`src/rtl/imem_pkg.sv`:
```
// imem_pkg: shared types and helpers for the instruction-memory arbiter.
// Owner encoding, request bundle and the word-address range check.
package imem_pkg;

  localparam int XLEN = 32;

  typedef enum logic {
    OWN_FETCH  = 1'b0,
    OWN_LOADER = 1'b1
  } owner_e;

  typedef struct packed {
    logic            we;
    logic [XLEN-1:0] addr;
    logic [XLEN-1:0] wdata;
  } imem_req_t;

  // Word aligned and inside 0 .. 4*n_instr-1
  function automatic logic addr_ok(
    input logic [XLEN-1:0] addr,
    input int unsigned     n_instr
  );
    logic [63:0] lim;
    lim = 64'(n_instr) << 2;
    return (addr[1:0] == 2'b00) &&
           ({32'd0, addr} < lim);
  endfunction

endpackage

```
`src/rtl/rr_arb2.sv`:
```
// rr_arb2: two-way round-robin grant, fetch wins the first tie.
// Ports: clk, rstn, req_f/req_l in; gnt_f/gnt_l out (same cycle).
module rr_arb2
  import imem_pkg::*;
(
  input  logic clk,
  input  logic rstn,
  input  logic req_f,
  input  logic req_l,
  output logic gnt_f,
  output logic gnt_l
);

  owner_e rr_last;

  always_comb begin
    gnt_f = 1'b0;
    gnt_l = 1'b0;
    unique case ({req_f, req_l})
      2'b11: begin
        if (rr_last == OWN_LOADER)
          gnt_f = 1'b1;
        else
          gnt_l = 1'b1;
      end
      2'b10:   gnt_f = 1'b1;
      2'b01:   gnt_l = 1'b1;
      default: ;
    endcase
  end

  always_ff @(posedge clk or negedge rstn) begin
    if (!rstn)
      rr_last <= OWN_LOADER;
    else if (gnt_f | gnt_l)
      rr_last <= gnt_l ? OWN_LOADER : OWN_FETCH;
  end

endmodule

```
`src/rtl/imem_arbiter.sv`:
```
// imem_arbiter: shares one registered-read memory port between
// fetch (read) and loader (read/write); responses one cycle after grant.
// Ports: f_* fetch side, l_* loader side (l_lock blocks fetch),
// mem_* memory side; clk, rstn (async, active low).
module imem_arbiter
  import imem_pkg::*;
#(
  parameter int N       = 32,
  parameter int N_INSTR = 32
) (
  input  logic          clk,
  input  logic          rstn,
  input  logic          f_req,
  input  logic [N-1:0]  f_addr,
  output logic          f_gnt,
  output logic          f_rvalid,
  output logic [N-1:0]  f_rdata,
  output logic          f_err,
  input  logic          l_req,
  input  logic          l_we,
  input  logic          l_lock,
  input  logic [N-1:0]  l_addr,
  input  logic [N-1:0]  l_wdata,
  output logic          l_gnt,
  output logic          l_rvalid,
  output logic [N-1:0]  l_rdata,
  output logic          l_err,
  output logic          mem_en,
  output logic          mem_we,
  output logic [$clog2(N_INSTR)-1:0] mem_addr,
  output logic [N-1:0]  mem_wdata,
  input  logic [N-1:0]  mem_rdata
);

  localparam int AW = $clog2(N_INSTR);

  logic      elig_f;
  logic      elig_l;
  logic      acc;
  logic      ok;
  imem_req_t sel;

  logic      resp_vld;
  owner_e    resp_owner;
  logic      resp_err;
  logic      resp_rd;

  // Nothing is granted while reset is held
  assign elig_f = f_req & ~l_lock & rstn;
  assign elig_l = l_req & rstn;

  rr_arb2 u_rr (
    .clk   (clk),
    .rstn  (rstn),
    .req_f (elig_f),
    .req_l (elig_l),
    .gnt_f (f_gnt),
    .gnt_l (l_gnt)
  );

  always_comb begin
    sel = '0;
    if (l_gnt) begin
      sel.we    = l_we;
      sel.addr  = l_addr;
      sel.wdata = l_wdata;
    end else begin
      sel.we    = 1'b0;
      sel.addr  = f_addr;
      sel.wdata = '0;
    end
  end

  assign acc       = f_gnt | l_gnt;
  assign ok        = addr_ok(sel.addr, N_INSTR);
  assign mem_en    = acc & ok;
  assign mem_we    = mem_en & sel.we;
  assign mem_addr  = sel.addr[AW+1:2];
  assign mem_wdata = sel.wdata;

  always_ff @(posedge clk or negedge rstn) begin
    if (!rstn) begin
      resp_vld   <= 1'b0;
      resp_owner <= OWN_FETCH;
      resp_err   <= 1'b0;
      resp_rd    <= 1'b0;
    end else begin
      resp_vld   <= acc;
      resp_owner <= l_gnt ? OWN_LOADER : OWN_FETCH;
      resp_err   <= acc & ~ok;
      resp_rd    <= acc & ok & ~sel.we;
    end
  end

  // Read data only passes through for error-free reads
  always_comb begin
    f_rvalid = resp_vld & (resp_owner == OWN_FETCH);
    l_rvalid = resp_vld & (resp_owner == OWN_LOADER);
    f_err    = f_rvalid & resp_err;
    l_err    = l_rvalid & resp_err;
    f_rdata  = (f_rvalid & resp_rd) ? mem_rdata : '0;
    l_rdata  = (l_rvalid & resp_rd) ? mem_rdata : '0;
  end

endmodule

```
`config.mk`:
```
export PLATFORM = asap7
export DESIGN_NAME = imem_arbiter
export DESIGN_NICKNAME = d
export VERILOG_FILES = /design/src/rtl/imem_pkg.sv /design/src/rtl/rr_arb2.sv /design/src/rtl/imem_arbiter.sv
export SDC_FILE = /design/constraint.sdc
export NUM_CORES = 1
export LEC_CHECK = 0
export ABC_AREA = 1
export ABC_CLOCK_PERIOD_IN_PS = 310
export BUFFER_PORTS_ARGS = -buffer_cell BUFx4_ASAP7_75t_R
export CAP_MARGIN = 20
export CORE_MARGIN = 0.75
export CORE_UTILIZATION = 33
export CORNER = TC
export CTS_BUF_LIST = BUFx2_ASAP7_75t_R
export DETAILED_ROUTE_END_ITERATION = 16
export HOLD_SLACK_MARGIN = 15.0
export PLACE_DENSITY = 0.85
export SETUP_SLACK_MARGIN = 5.0
export SYNTH_ARGS = -nofsm -noshare
export SYNTH_HDL_FRONTEND = slang
export SYNTH_SLANG_ARGS = --single-unit
```
`constraint.sdc`:
```
# times in ps, capacitances in fF
create_clock -name clk -period 310 [get_ports clk]
set_clock_uncertainty 10 [all_clocks]
set_input_delay 62 -clock clk [delete_from_list [all_inputs] [get_ports clk]]
set_output_delay 62 -clock clk [all_outputs]
set_load 2 [all_outputs]
```
==> results of run 1 <==
sequential cells by signal, summed over array words and instances, names as in the netlist:
register,flops
resp_owner,1
resp_rd,1
u_rr.rr_last,1
resp_vld,1
resp_err,1
through the flow:
stage | cells | worst slack, ps | TNS, ps
5_1_grt | 550 | -9.54 | -258
2_1_floorplan | 239 | 41.2 | 0
3_3_place_gp | 536 | 1.87 | 0
3_5_place_dp | 536 | -1.54 | -2.73
4_1_cts | 543 | -0.0582 | -0.0582
6_report | 550 | -2.82 | -44.7
per-layer routing:
metal | vias to the layer above | track usage, % | part of all wire [%]
M4 | 86 | 12.1 | 22
M5 | 2 | 5.21 | 6.4
M6 | 0 | 0 | 0
M7 | - | 0 | 0
M1 | 1179 | - | -
M2 | 1281 | 22.5 | 28
M3 | 321 | 23.3 | 43
placed cells by master, fill, tap and decap left out, drive strengths merged:
cell,count
NOR2,97
TIEHI,5
NAND3,2
OAI21,2
AND3,1
BUF,268
OA211,1
AND2,43
DFFASRHQN,5
INV,44
NAND2,13
NOR3,2
AO21,7
OA21,1
OR3,3
worst max-delay path, cell delays in order (launching register included):
cell         delay [ps]
DFFASRHQNx1          65
OAI21x1              33
INVx4                19
BUFx6f               30
AND2x2               27
BUFx4                27
power breakdown:
part | total [mW] | switching, mW | internal [mW] | leakage [nW]
registers | 0.0162 | 0.00106 | 0.0151 | 0.814
clock network | 0.0208 | 0.00788 | 0.0129 | 0.273
logic | 0.101 | 0.0351 | 0.0656 | 59.5
total | 0.138 | 0.0441 | 0.0936 | 60.6
cell families (layout without fill, tap and decap cells):
family	Yosys count	in the layout
and+or+nand+nor	161	161
DFF	5	5
buffers and inverters	57	312
other	1	5
AOI/OAI and AO/OA	11	11
worst paths after layout:
kind / from / end / slack (ps) / cells past startpoint
min in group clk: l_we / resp_rd$_DFF_PN0_ / 54 / 3
worst max-delay path: u_rr.rr_last$_DFFE_PN1P_ / mem_wdata[21] / -3 / 5
worst min-delay path: rstn / resp_owner$_DFF_PN0_ / 31 / 2
worst min register to register: u_rr.rr_last$_DFFE_PN1P_ / u_rr.rr_last$_DFFE_PN1P_ / 85 / 3
worst max register to register: u_rr.rr_last$_DFFE_PN1P_ / resp_rd$_DFF_PN0_ / 67 / 8
max in group asynchronous: rstn / u_rr.rr_last$_DFFE_PN1P_ / 235 / 2
repair_timing:
action | in CTS | in global routing
gates cloned | 0 | 3
setup endpoints to repair | 47 | 90
pin swaps | 5 | 5
gates resized for setup | 7 | 26
setup buffers | 3 | 4
final cells by class:
type | count | area (um2) | share of cell area (%)
repair buffers | 264 | 27.3 | 55.3
tie cells | 5 | 0.219 | 0.443
flip-flops and latches | 5 | 1.90 | 3.84
well taps | 56 | 1.63 | 3.30
clock buffers | 4 | 0.292 | 0.590
multi-input cells | 172 | 16.0 | 32.5
inverters | 44 | 2.00 | 4.04
==> impl_metrics.csv, run 1 <==
group,metric,value,unit
placed_design,dpl.hpwl,886,um
routing,routed_wl,964,um
routing,drtPass1Iterations,3,
synth,synth_warnings,1,
pwr,total_power,0.138,mW
sta,whs,30.6,ps
synth,ys_seq_elements,5,
synth,synth.most_common_cell,"NOR2x1",
synth,synth_fa_ha_area_share,0,%
routing,antenna_left,0,
synth,synth_top_area_cell,"NOR2x1",
min_path,hold_class,"in -> async",
floorplanning,design.die.area,87.9,um2
cts,clock_latency,36,ps
cts,clockRootBuffer,"BUFx2",
synth,synth_cell_types,20,
global_routing,grt_pass1_wl,1420,um
cts,cts_hold_buf,0,
synth,yosys.area.top_type_share,41.5,%
sta,max-slew-margin-rel,85.2,%
sta,worst_pin_slew,47.4,ps
floorplanning,core_area,59.2,um2
synth,syn_area,20.5,um2
pwr,power.density,2790,nW/um2
layout,antenna-diode-count,0,
floorplanning,io_pins,243,
floorplanning,fp.dieH,9.37,um
pwr,peakVddDrop,791,uV
synth,synth_area_leaders,"NOR2x1 41%, AND2x2 18%, DFFASRHQNx1 9.3%, INVx1 9.0%, NAND2x1 5.1%",
cts,htreeDepth,1,
synth,ys.flop_type,"DFFASRHQNx1",
status,status,"complete, but fails checks",
global_routing,grt_pass1_vias,2963,
layout,fill_cells,324,
placed_design,io_buffers,242,
sta,rsz0062_at_grt,"true",
placed_design,post_dp_cell_area,47.2,um2
setup_path,worstPathRequired,238,ps
sta,fmax,3200,MHz
synth,synthTopCellsByCount,"97 x NOR2x1, 43 x AND2x2, 42 x INVx1",
routing,dr_wl_m3,411,um
cts,cts-buffers-inserted,3,
setup_path,critPathLaunchType,"flip-flop",
layout,area_delta_synth_final,142,%
global_routing,grt_max_degree,30,
sta,setup_viol,26,
layout,nets,629,
routing,via_per_inst,5.22,
sta,final.period_utilization,101,%
synth,synth_compound_area_share,5.20,%
floorplanning,die_w,9.37,um
routing,drt_iter0_markers,45,
floorplanning,rows,28,
layout,fin_area,49.4,um2
sta,finalHoldViolCount,0,
routing,detail_route.wl_per_cell,1.75,um
sta,finalWorstSetupSlack,-2.82,ps
setup_path,cp.arrival,241,ps
layout,final_util,83.5,%
synth,yosys.area_share.simple,70.6,%
routing,drcViolationCount,0,
synth,ys_seq_area_share,9.27,%
sta,drv_slew,0,
setup_path,end_kind,"output pin",
sta,fin_crit,313,ps
synth,async_flop_share,100,%
routing,num_vias,2869,
routing,wl_m4,216,um
run,maxCapViolations,0,
status,violations,"negative setup slack",
placed_design,gp_congestion,0.588,
global_routing,grt-ovfl-total,0,
cts,clk_pin_slew,13,ps
cts,clock-sinks,5,
pwr,leakagePower,60.6,nW
cts,cts_tree,"done",
synth,synthXorXnorAreaFrac,0,%
setup_path,crit_fanout,29,
setup_path,setup.worst_path.class,"reg -> out",
routing,wl_m2,274,um
synth,syn_avg_cell_area,0.0870,um2
synth,synth_cells,235,
cts,cts_buffer_depth,2,
synth,synth_comb_area_leader,"simple AND/OR/NAND/NOR gates",
layout,drive_above_1_share,65.8,%
global_routing,track_usage,12.8,%
floorplanning,start_util,34.6,%
Note: power is estimated with default switching activity, not from simulation.
==> run 2: changes to the inputs <==
- CELL_PAD_IN_SITES_DETAIL_PLACEMENT: not set -> 1
- CELL_PAD_IN_SITES_GLOBAL_PLACEMENT: not set -> 2
- CORE_UTILIZATION: 33 -> 13
- PLACE_DENSITY: 0.85 -> not set
- PLACE_DENSITY_LB_ADDON: not set -> 0.1
==> impl_metrics.csv, run 2 (same netlist as run 1, synthesis figures left out) <==
group,metric,value,unit
status,status,"complete, but fails checks",
status,violations,"negative setup slack",
setup_path,critPathMaxStageDelay,62,ps
sta,finalWorstSetupSlack,-1.39,ps
setup_path,crit_fanout,8,
floorplanning,start_util,13.1,%
floorplanning,rows,46,
cts,clock-sinks,5,
global_routing,grt-busiest-layer,"M3",
floorplanning,die_w,14.0,um
cts,cts_tree,"done",
setup_path,slowest_stage,"DFFASRHQNx1",
min_path,hold_class,"in -> async",
routing,dr_wl_m3,399,um
sta,final.period_utilization,100,%
layout,fill_cells,998,
floorplanning,fp.dieH,14.0,um
cts,clk_pin_slew,12,ps
pwr,peakVddDrop,485,uV
layout,final_util,33.9,%
global_routing,grt_util_m3,10.8,%
cts,cts_buffer_depth,2,
routing,detail_route.wl_per_cell,1.65,um
setup_path,end_kind,"output pin",
routing,drcViolationCount,0,
routing,wl_m2,289,um
sta,finalHoldViolCount,0,
setup_path,setup.worst_path.class,"reg -> out",
cts,cts-buffers-inserted,3,
pwr,power.density,2640,nW/um2
floorplanning,core_area,156,um2
setup_path,path_cells,"INVx1 > OR3x2 > BUFx6f > NOR2x1 > BUFx4f",
setup_path,critPathLaunchType,"flip-flop",
global_routing,grt_max_degree,33,
routing,num_vias,2787,
layout,final_common_cell,"BUFx4",
global_routing,grt_pass1_vias,3147,
global_routing,use_m4,3.98,%
layout,fin_cells,584,
floorplanning,io_pins,243,
setup_path,cp_top_family,"buffers and inverters",
layout,layout_common_cells,"209 x BUFx4, 77 x NOR2x1, 42 x INVx1, 39 x AND2x2, 27 x BUFx6f",
routing,antenna_left,0,
placed_design,gp_congestion,0.558,
layout,area_delta_synth_final,158,%
layout,regArea,1.90,um2
routing,routed_wl,966,um
routing,via_per_inst,4.77,
layout,drive_above_1_share,68.3,%
cts,clock_latency,35,ps
placed_design,dpl.hpwl,872,um
routing,drt_iter0_markers,38,
routing,wl_m4,153,um
setup_path,cp.arrival,239,ps
placed_design,place_inst,570,
global_routing,use_m2,9.76,%
layout,fin_area,52.7,um2
cts,htreeDepth,1,
sta,max-slew-margin-rel,84.4,%
floorplanning,design.die.area,197,um2
routing,drtPass1Iterations,3,
sta,drv_slew,0,
global_routing,grt-ovfl-total,0,
cts,clockRootBuffer,"BUFx2",
layout,nets,627,
sta,fmax,3210,MHz
sta,setup_viol,5,
placed_design,io_buffers,242,
pwr,leakagePower,66.5,nW
setup_path,r2r_setup_slack,65,ps
setup_path,cp_num_buf_inv,3,
layout,antenna-diode-count,0,
global_routing,grt_pass1_wl,1470,um
placed_design,dp_slack,-4.69,ps
setup_path,worstPathRequired,238,ps
global_routing,track_usage,5.80,%
placed_design,post_dp_cell_area,48.1,um2
sta,rsz0062_at_grt,"true",
run,maxCapViolations,0,
sta,worst_pin_slew,50.0,ps
sta,fin_crit,311,ps
layout,multi_input_area,17.0,um2
==> run 2: cell count changes in the layout (fill, tap and decap cells not counted), sizes merged <==
cell	before	now
BUF	268	266
==> run 2: report_power, final <==
group | switching (mW) | internal, mW | total (mW)
clock | 0.00741 | 0.0129 | 0.0203
sequential | 0.000955 | 0.0151 | 0.0161
combinational | 0.0359 | 0.0668 | 0.103
==> run 2: final timing paths <==
path | startpoint | end | cells past startpoint
setup / recovery | resp_owner$_DFF_PN0_ | f_rdata[27] | 5
hold / removal | rstn | resp_vld$_DFF_PN0_ | 2
setup reg to reg | u_rr.rr_last$_DFFE_PN1P_ | resp_err$_DFF_PN0_ | 8
hold reg to reg | u_rr.rr_last$_DFFE_PN1P_ | u_rr.rr_last$_DFFE_PN1P_ | 2
max in group asynchronous | rstn | u_rr.rr_last$_DFFE_PN1P_ | 2
min in group clk | l_we | resp_rd$_DFF_PN0_ | 3
==> run 2: cell type report <==
class	instances	share of cell area (%)
Multi-Input combinational cell	172	32.2
Sequential cell	5	3.60
Clock buffer	4	0.553
Tie cell	5	0.415
Tap cell	92	5.09
Inverter	44	3.76
Timing Repair Buffer	262	54.4
==> run 2: repair_timing <==
item,in CTS,in global routing
pin swaps,6,7
endpoints found under the setup margin,96,96
gates cloned,2,1
gates resized for setup,22,79
setup buffers,4,4
endpoints found under the hold margin,0,0
hold buffers,0,0
==> run 2: stage by stage <==
step / setup TNS, ps / power [mW] / hold slack (ps)
floorplan: 0 / 0.0497 / 25.3
global placement: -0.206 / 0.113 / 69.9
detailed placement: -59.9 / 0.113 / 69.8
CTS: -24.3 / 0.137 / 30.8
global route: -226 / 0.145 / 31.6
finish: -4.09 / 0.139 / 31.2
==> run 2: per-layer routing <==
layer / part of all wire [%] / vias up
M7: 0 / -
M3: 41 / 267
M1: - / 1175
M6: 0 / 0
M4: 16 / 124
M5: 13 / 0
M2: 30 / 1221
==> run 3: changes to the inputs <==
- ABC_AREA: 1 -> 0
- CORE_UTILIZATION: 13 -> 12
- TNS_END_PERCENT: not set -> 10
==> impl_metrics.csv, run 3 <==
group,metric,value,unit
placed_design,place_inst,505,
sta,finalWorstSetupSlack,-0.808,ps
sta,max-slew-margin-rel,75.8,%
synth,syn_avg_cell_area,0.0995,um2
setup_path,path_cells,"INVx2 > AO31x2 > INVx4 > AND4x2 > AND3x2 > BUFx4f",
setup_path,r2r_setup_slack,46,ps
synth,yosys.area.top_type_share,33.7,%
floorplanning,start_util,12.1,%
cts,clock_latency,36,ps
setup_path,ff2ff_path_depth,8,
layout,final_util,32.6,%
cts,clk_pin_slew,13,ps
layout,drive_above_1_share,81.1,%
run,maxCapViolations,0,
layout,fin_cells,516,
synth,ys_seq_elements,5,
synth,synth_area_leaders,"AND2x2 34%, AND3x1 17%, DFFASRHQNx1 11%, OR4x1 7.2%, BUFx2 4.7%",
setup_path,crit_end,"mem_we",
synth,synth_cell_types,24,
sta,final.period_utilization,100,%
synth,synth_cells,172,
global_routing,track_usage,6.23,%
sta,fin_crit,311,ps
synth,syn_area,17.1,um2
layout,layout_common_cells,"226 x BUFx4, 63 x AND2x2, 33 x AND3x1, 16 x BUFx4f, 14 x BUFx3",
routing,detail_route.wl_per_cell,1.85,um
status,violations,"negative setup slack",
sta,drv_slew,0,
setup_path,crit_start,"u_rr.rr_last$_DFFE_PN1P_",
synth,ys.flop_type,"DFFASRHQNx1",
routing,drt_iter0_markers,44,
setup_path,r2r-end,"resp_rd$_DFF_PN0_",
synth,synth_warnings,1,
routing,drcViolationCount,0,
setup_path,setup.worst_path.class,"reg -> out",
synth,synth.most_common_cell,"AND2x2",
routing,drtPass1Iterations,3,
pwr,peakVddDrop,629,uV
floorplanning,core_area,142,um2
sta,worst_pin_slew,77.3,ps
floorplanning,design.die.area,181,um2
floorplanning,fp.dieH,13.4,um
setup_path,cp_top_family,"simple AND/OR/NAND/NOR gates",
global_routing,grt_pass1_wl,1440,um
setup_path,slowest_stage,"DFFASRHQNx1",
setup_path,worstPathRequired,238,ps
routing,num_vias,2710,
setup_path,cp_num_cells,6,
global_routing,grt-ovfl-total,0,
cts,cts_hold_buf,0,
synth,synthTopCellsByCount,"66 x AND2x2, 33 x AND3x1, 12 x OR4x1",
placed_design,dpl.hpwl,838,um
synth,synth_top_area_cell,"AND2x2",
pwr,power.density,2770,nW/um2
placed_design,io_buffers,242,
setup_path,crit_fanout,5,
global_routing,grt_max_degree,34,
cts,cts_tree,"done",
sta,finalHoldViolCount,0,
setup_path,end_kind,"output pin",
status,status,"complete, but fails checks",
cts,clockRootBuffer,"BUFx2",
sta,fmax,3220,MHz
cts,htreeDepth,1,
sta,finalSetupTns,-1.26,ps
synth,async_flop_share,100,%
global_routing,grt_pass1_vias,2990,
layout,antenna-diode-count,0,
synth,ys_seq_area_share,11.1,%
cts,cts_buffer_depth,2,
setup_path,critPathLaunchType,"flip-flop",
pwr,leakagePower,60.2,nW
floorplanning,die_w,13.4,um
sta,rsz0062_at_grt,"true",
sta,setup_viol,2,
layout,area_delta_synth_final,170,%
placed_design,gp_congestion,0.562,
setup_path,cp.arrival,239,ps
layout,fill_cells,886,
setup_path,critPathMaxStageDelay,58,ps
cts,cts-buffers-inserted,3,
floorplanning,io_pins,243,
setup_path,r2r_start,"u_rr.rr_last$_DFFE_PN1P_",
cts,clock-sinks,5,
layout,nets,563,
layout,final_common_cell,"BUFx4",
routing,via_per_inst,5.25,
routing,routed_wl,956,um
floorplanning,rows,44,
routing,antenna_left,0,
setup_path,cp_num_buf_inv,3,
min_path,hold_class,"in -> async",
## run 3: cell count changes in the layout (fill, tap and decap cells not counted), sizes merged, moves of 2 or more
cell / delta
AND2: +27
AND3: +33
AND4: +2
BUF: -2
INV: -34
NAND2: -10
NAND3: -2
NOR2: -91
OR4: +12
## run 3: per-stage QoR
step / power, mW / area, um2 / worst slack (ps) / hold slack, ps
4_1_cts: 0.128 / 45.5 / -2.40 / 30.8
2_1_floorplan: 0.0409 / 17.3 / 48.7 / 25.3
3_5_place_dp: 0.105 / 44.6 / 1.97 / 67.3
5_1_grt: 0.134 / 46.2 / -12.6 / 31.0
6_report: 0.128 / 46.2 / -0.808 / 30.7
3_3_place_gp: 0.105 / 44.6 / 2.47 / 66.6
## run 3: worst min path at each step
stage	startpoint	endpoint	cells after the start
CTS	rstn	resp_owner$_DFF_PN0_	2
global route	rstn	resp_owner$_DFF_PN0_	2
floorplan	rstn	u_rr.rr_last$_DFFE_PN1P_	0
global placement	u_rr.rr_last$_DFFE_PN1P_	u_rr.rr_last$_DFFE_PN1P_	2
detailed placement	u_rr.rr_last$_DFFE_PN1P_	u_rr.rr_last$_DFFE_PN1P_	2
finish	rstn	resp_owner$_DFF_PN0_	2
## run 3: area by class of cell
cell class,instances,area [um2],share of cell area [%]
sequential,5,1.90,4.10
timing repair inverter,1,0.0583,0.126
inverter,9,0.452,0.978
tie,5,0.219,0.473
tap,88,2.57,5.55
multi-input combinational,144,13.8,29.8
clock buffer,4,0.292,0.631
timing repair buffer,260,27.0,58.4
## run 3: worst register-to-register path, stage delays in order, from the launching register on
cell and delay (ps):
DFFASRHQNx1 59, INVx2 14, AO31x2 31, BUFx3 23, AND4x1 32, BUFx3 20
BUFx3 15, BUFx3 17, OA211x2 25
## run 3: kinds of logic after synthesis
family	Yosys count	synth area share, %
AO/OA/AOI/OAI	11	7.41
flip-flops	5	11.1
buffers and inverters	22	9.28
other	1	0.256
AND/OR/NAND/NOR	133	72.0
## run 3: where the power goes
group | total, mW | internal, mW | switching (mW)
Sequential | 0.0158 | 0.0149 | 0.000906
Combinational | 0.0916 | 0.0638 | 0.0277
Clock | 0.0208 | 0.0129 | 0.00791
## run 3: layer usage
| layer | global-route usage [%] | wire (um) | share of wire (%) |
|---|---|---|---|
| M3 | 10.4 | 358 | 37 |
| M4 | 6.67 | 212 | 22 |
| M5 | 3.13 | 82 | 8.6 |
| M7 | 0 | 0 | 0 |
| M2 | 11.0 | 302 | 32 |
| M6 | 0 | 0 | 0 |
## run 3: repair_timing
| item | 4_1_cts | 5_1_grt |
|---|---|---|
| setup endpoints to repair | 71 | 95 |
| cloned | 1 | 0 |
| resized for setup | 5 | 21 |
| pin swaps | 1 | 18 |
| setup buffers | 5 | 1 |
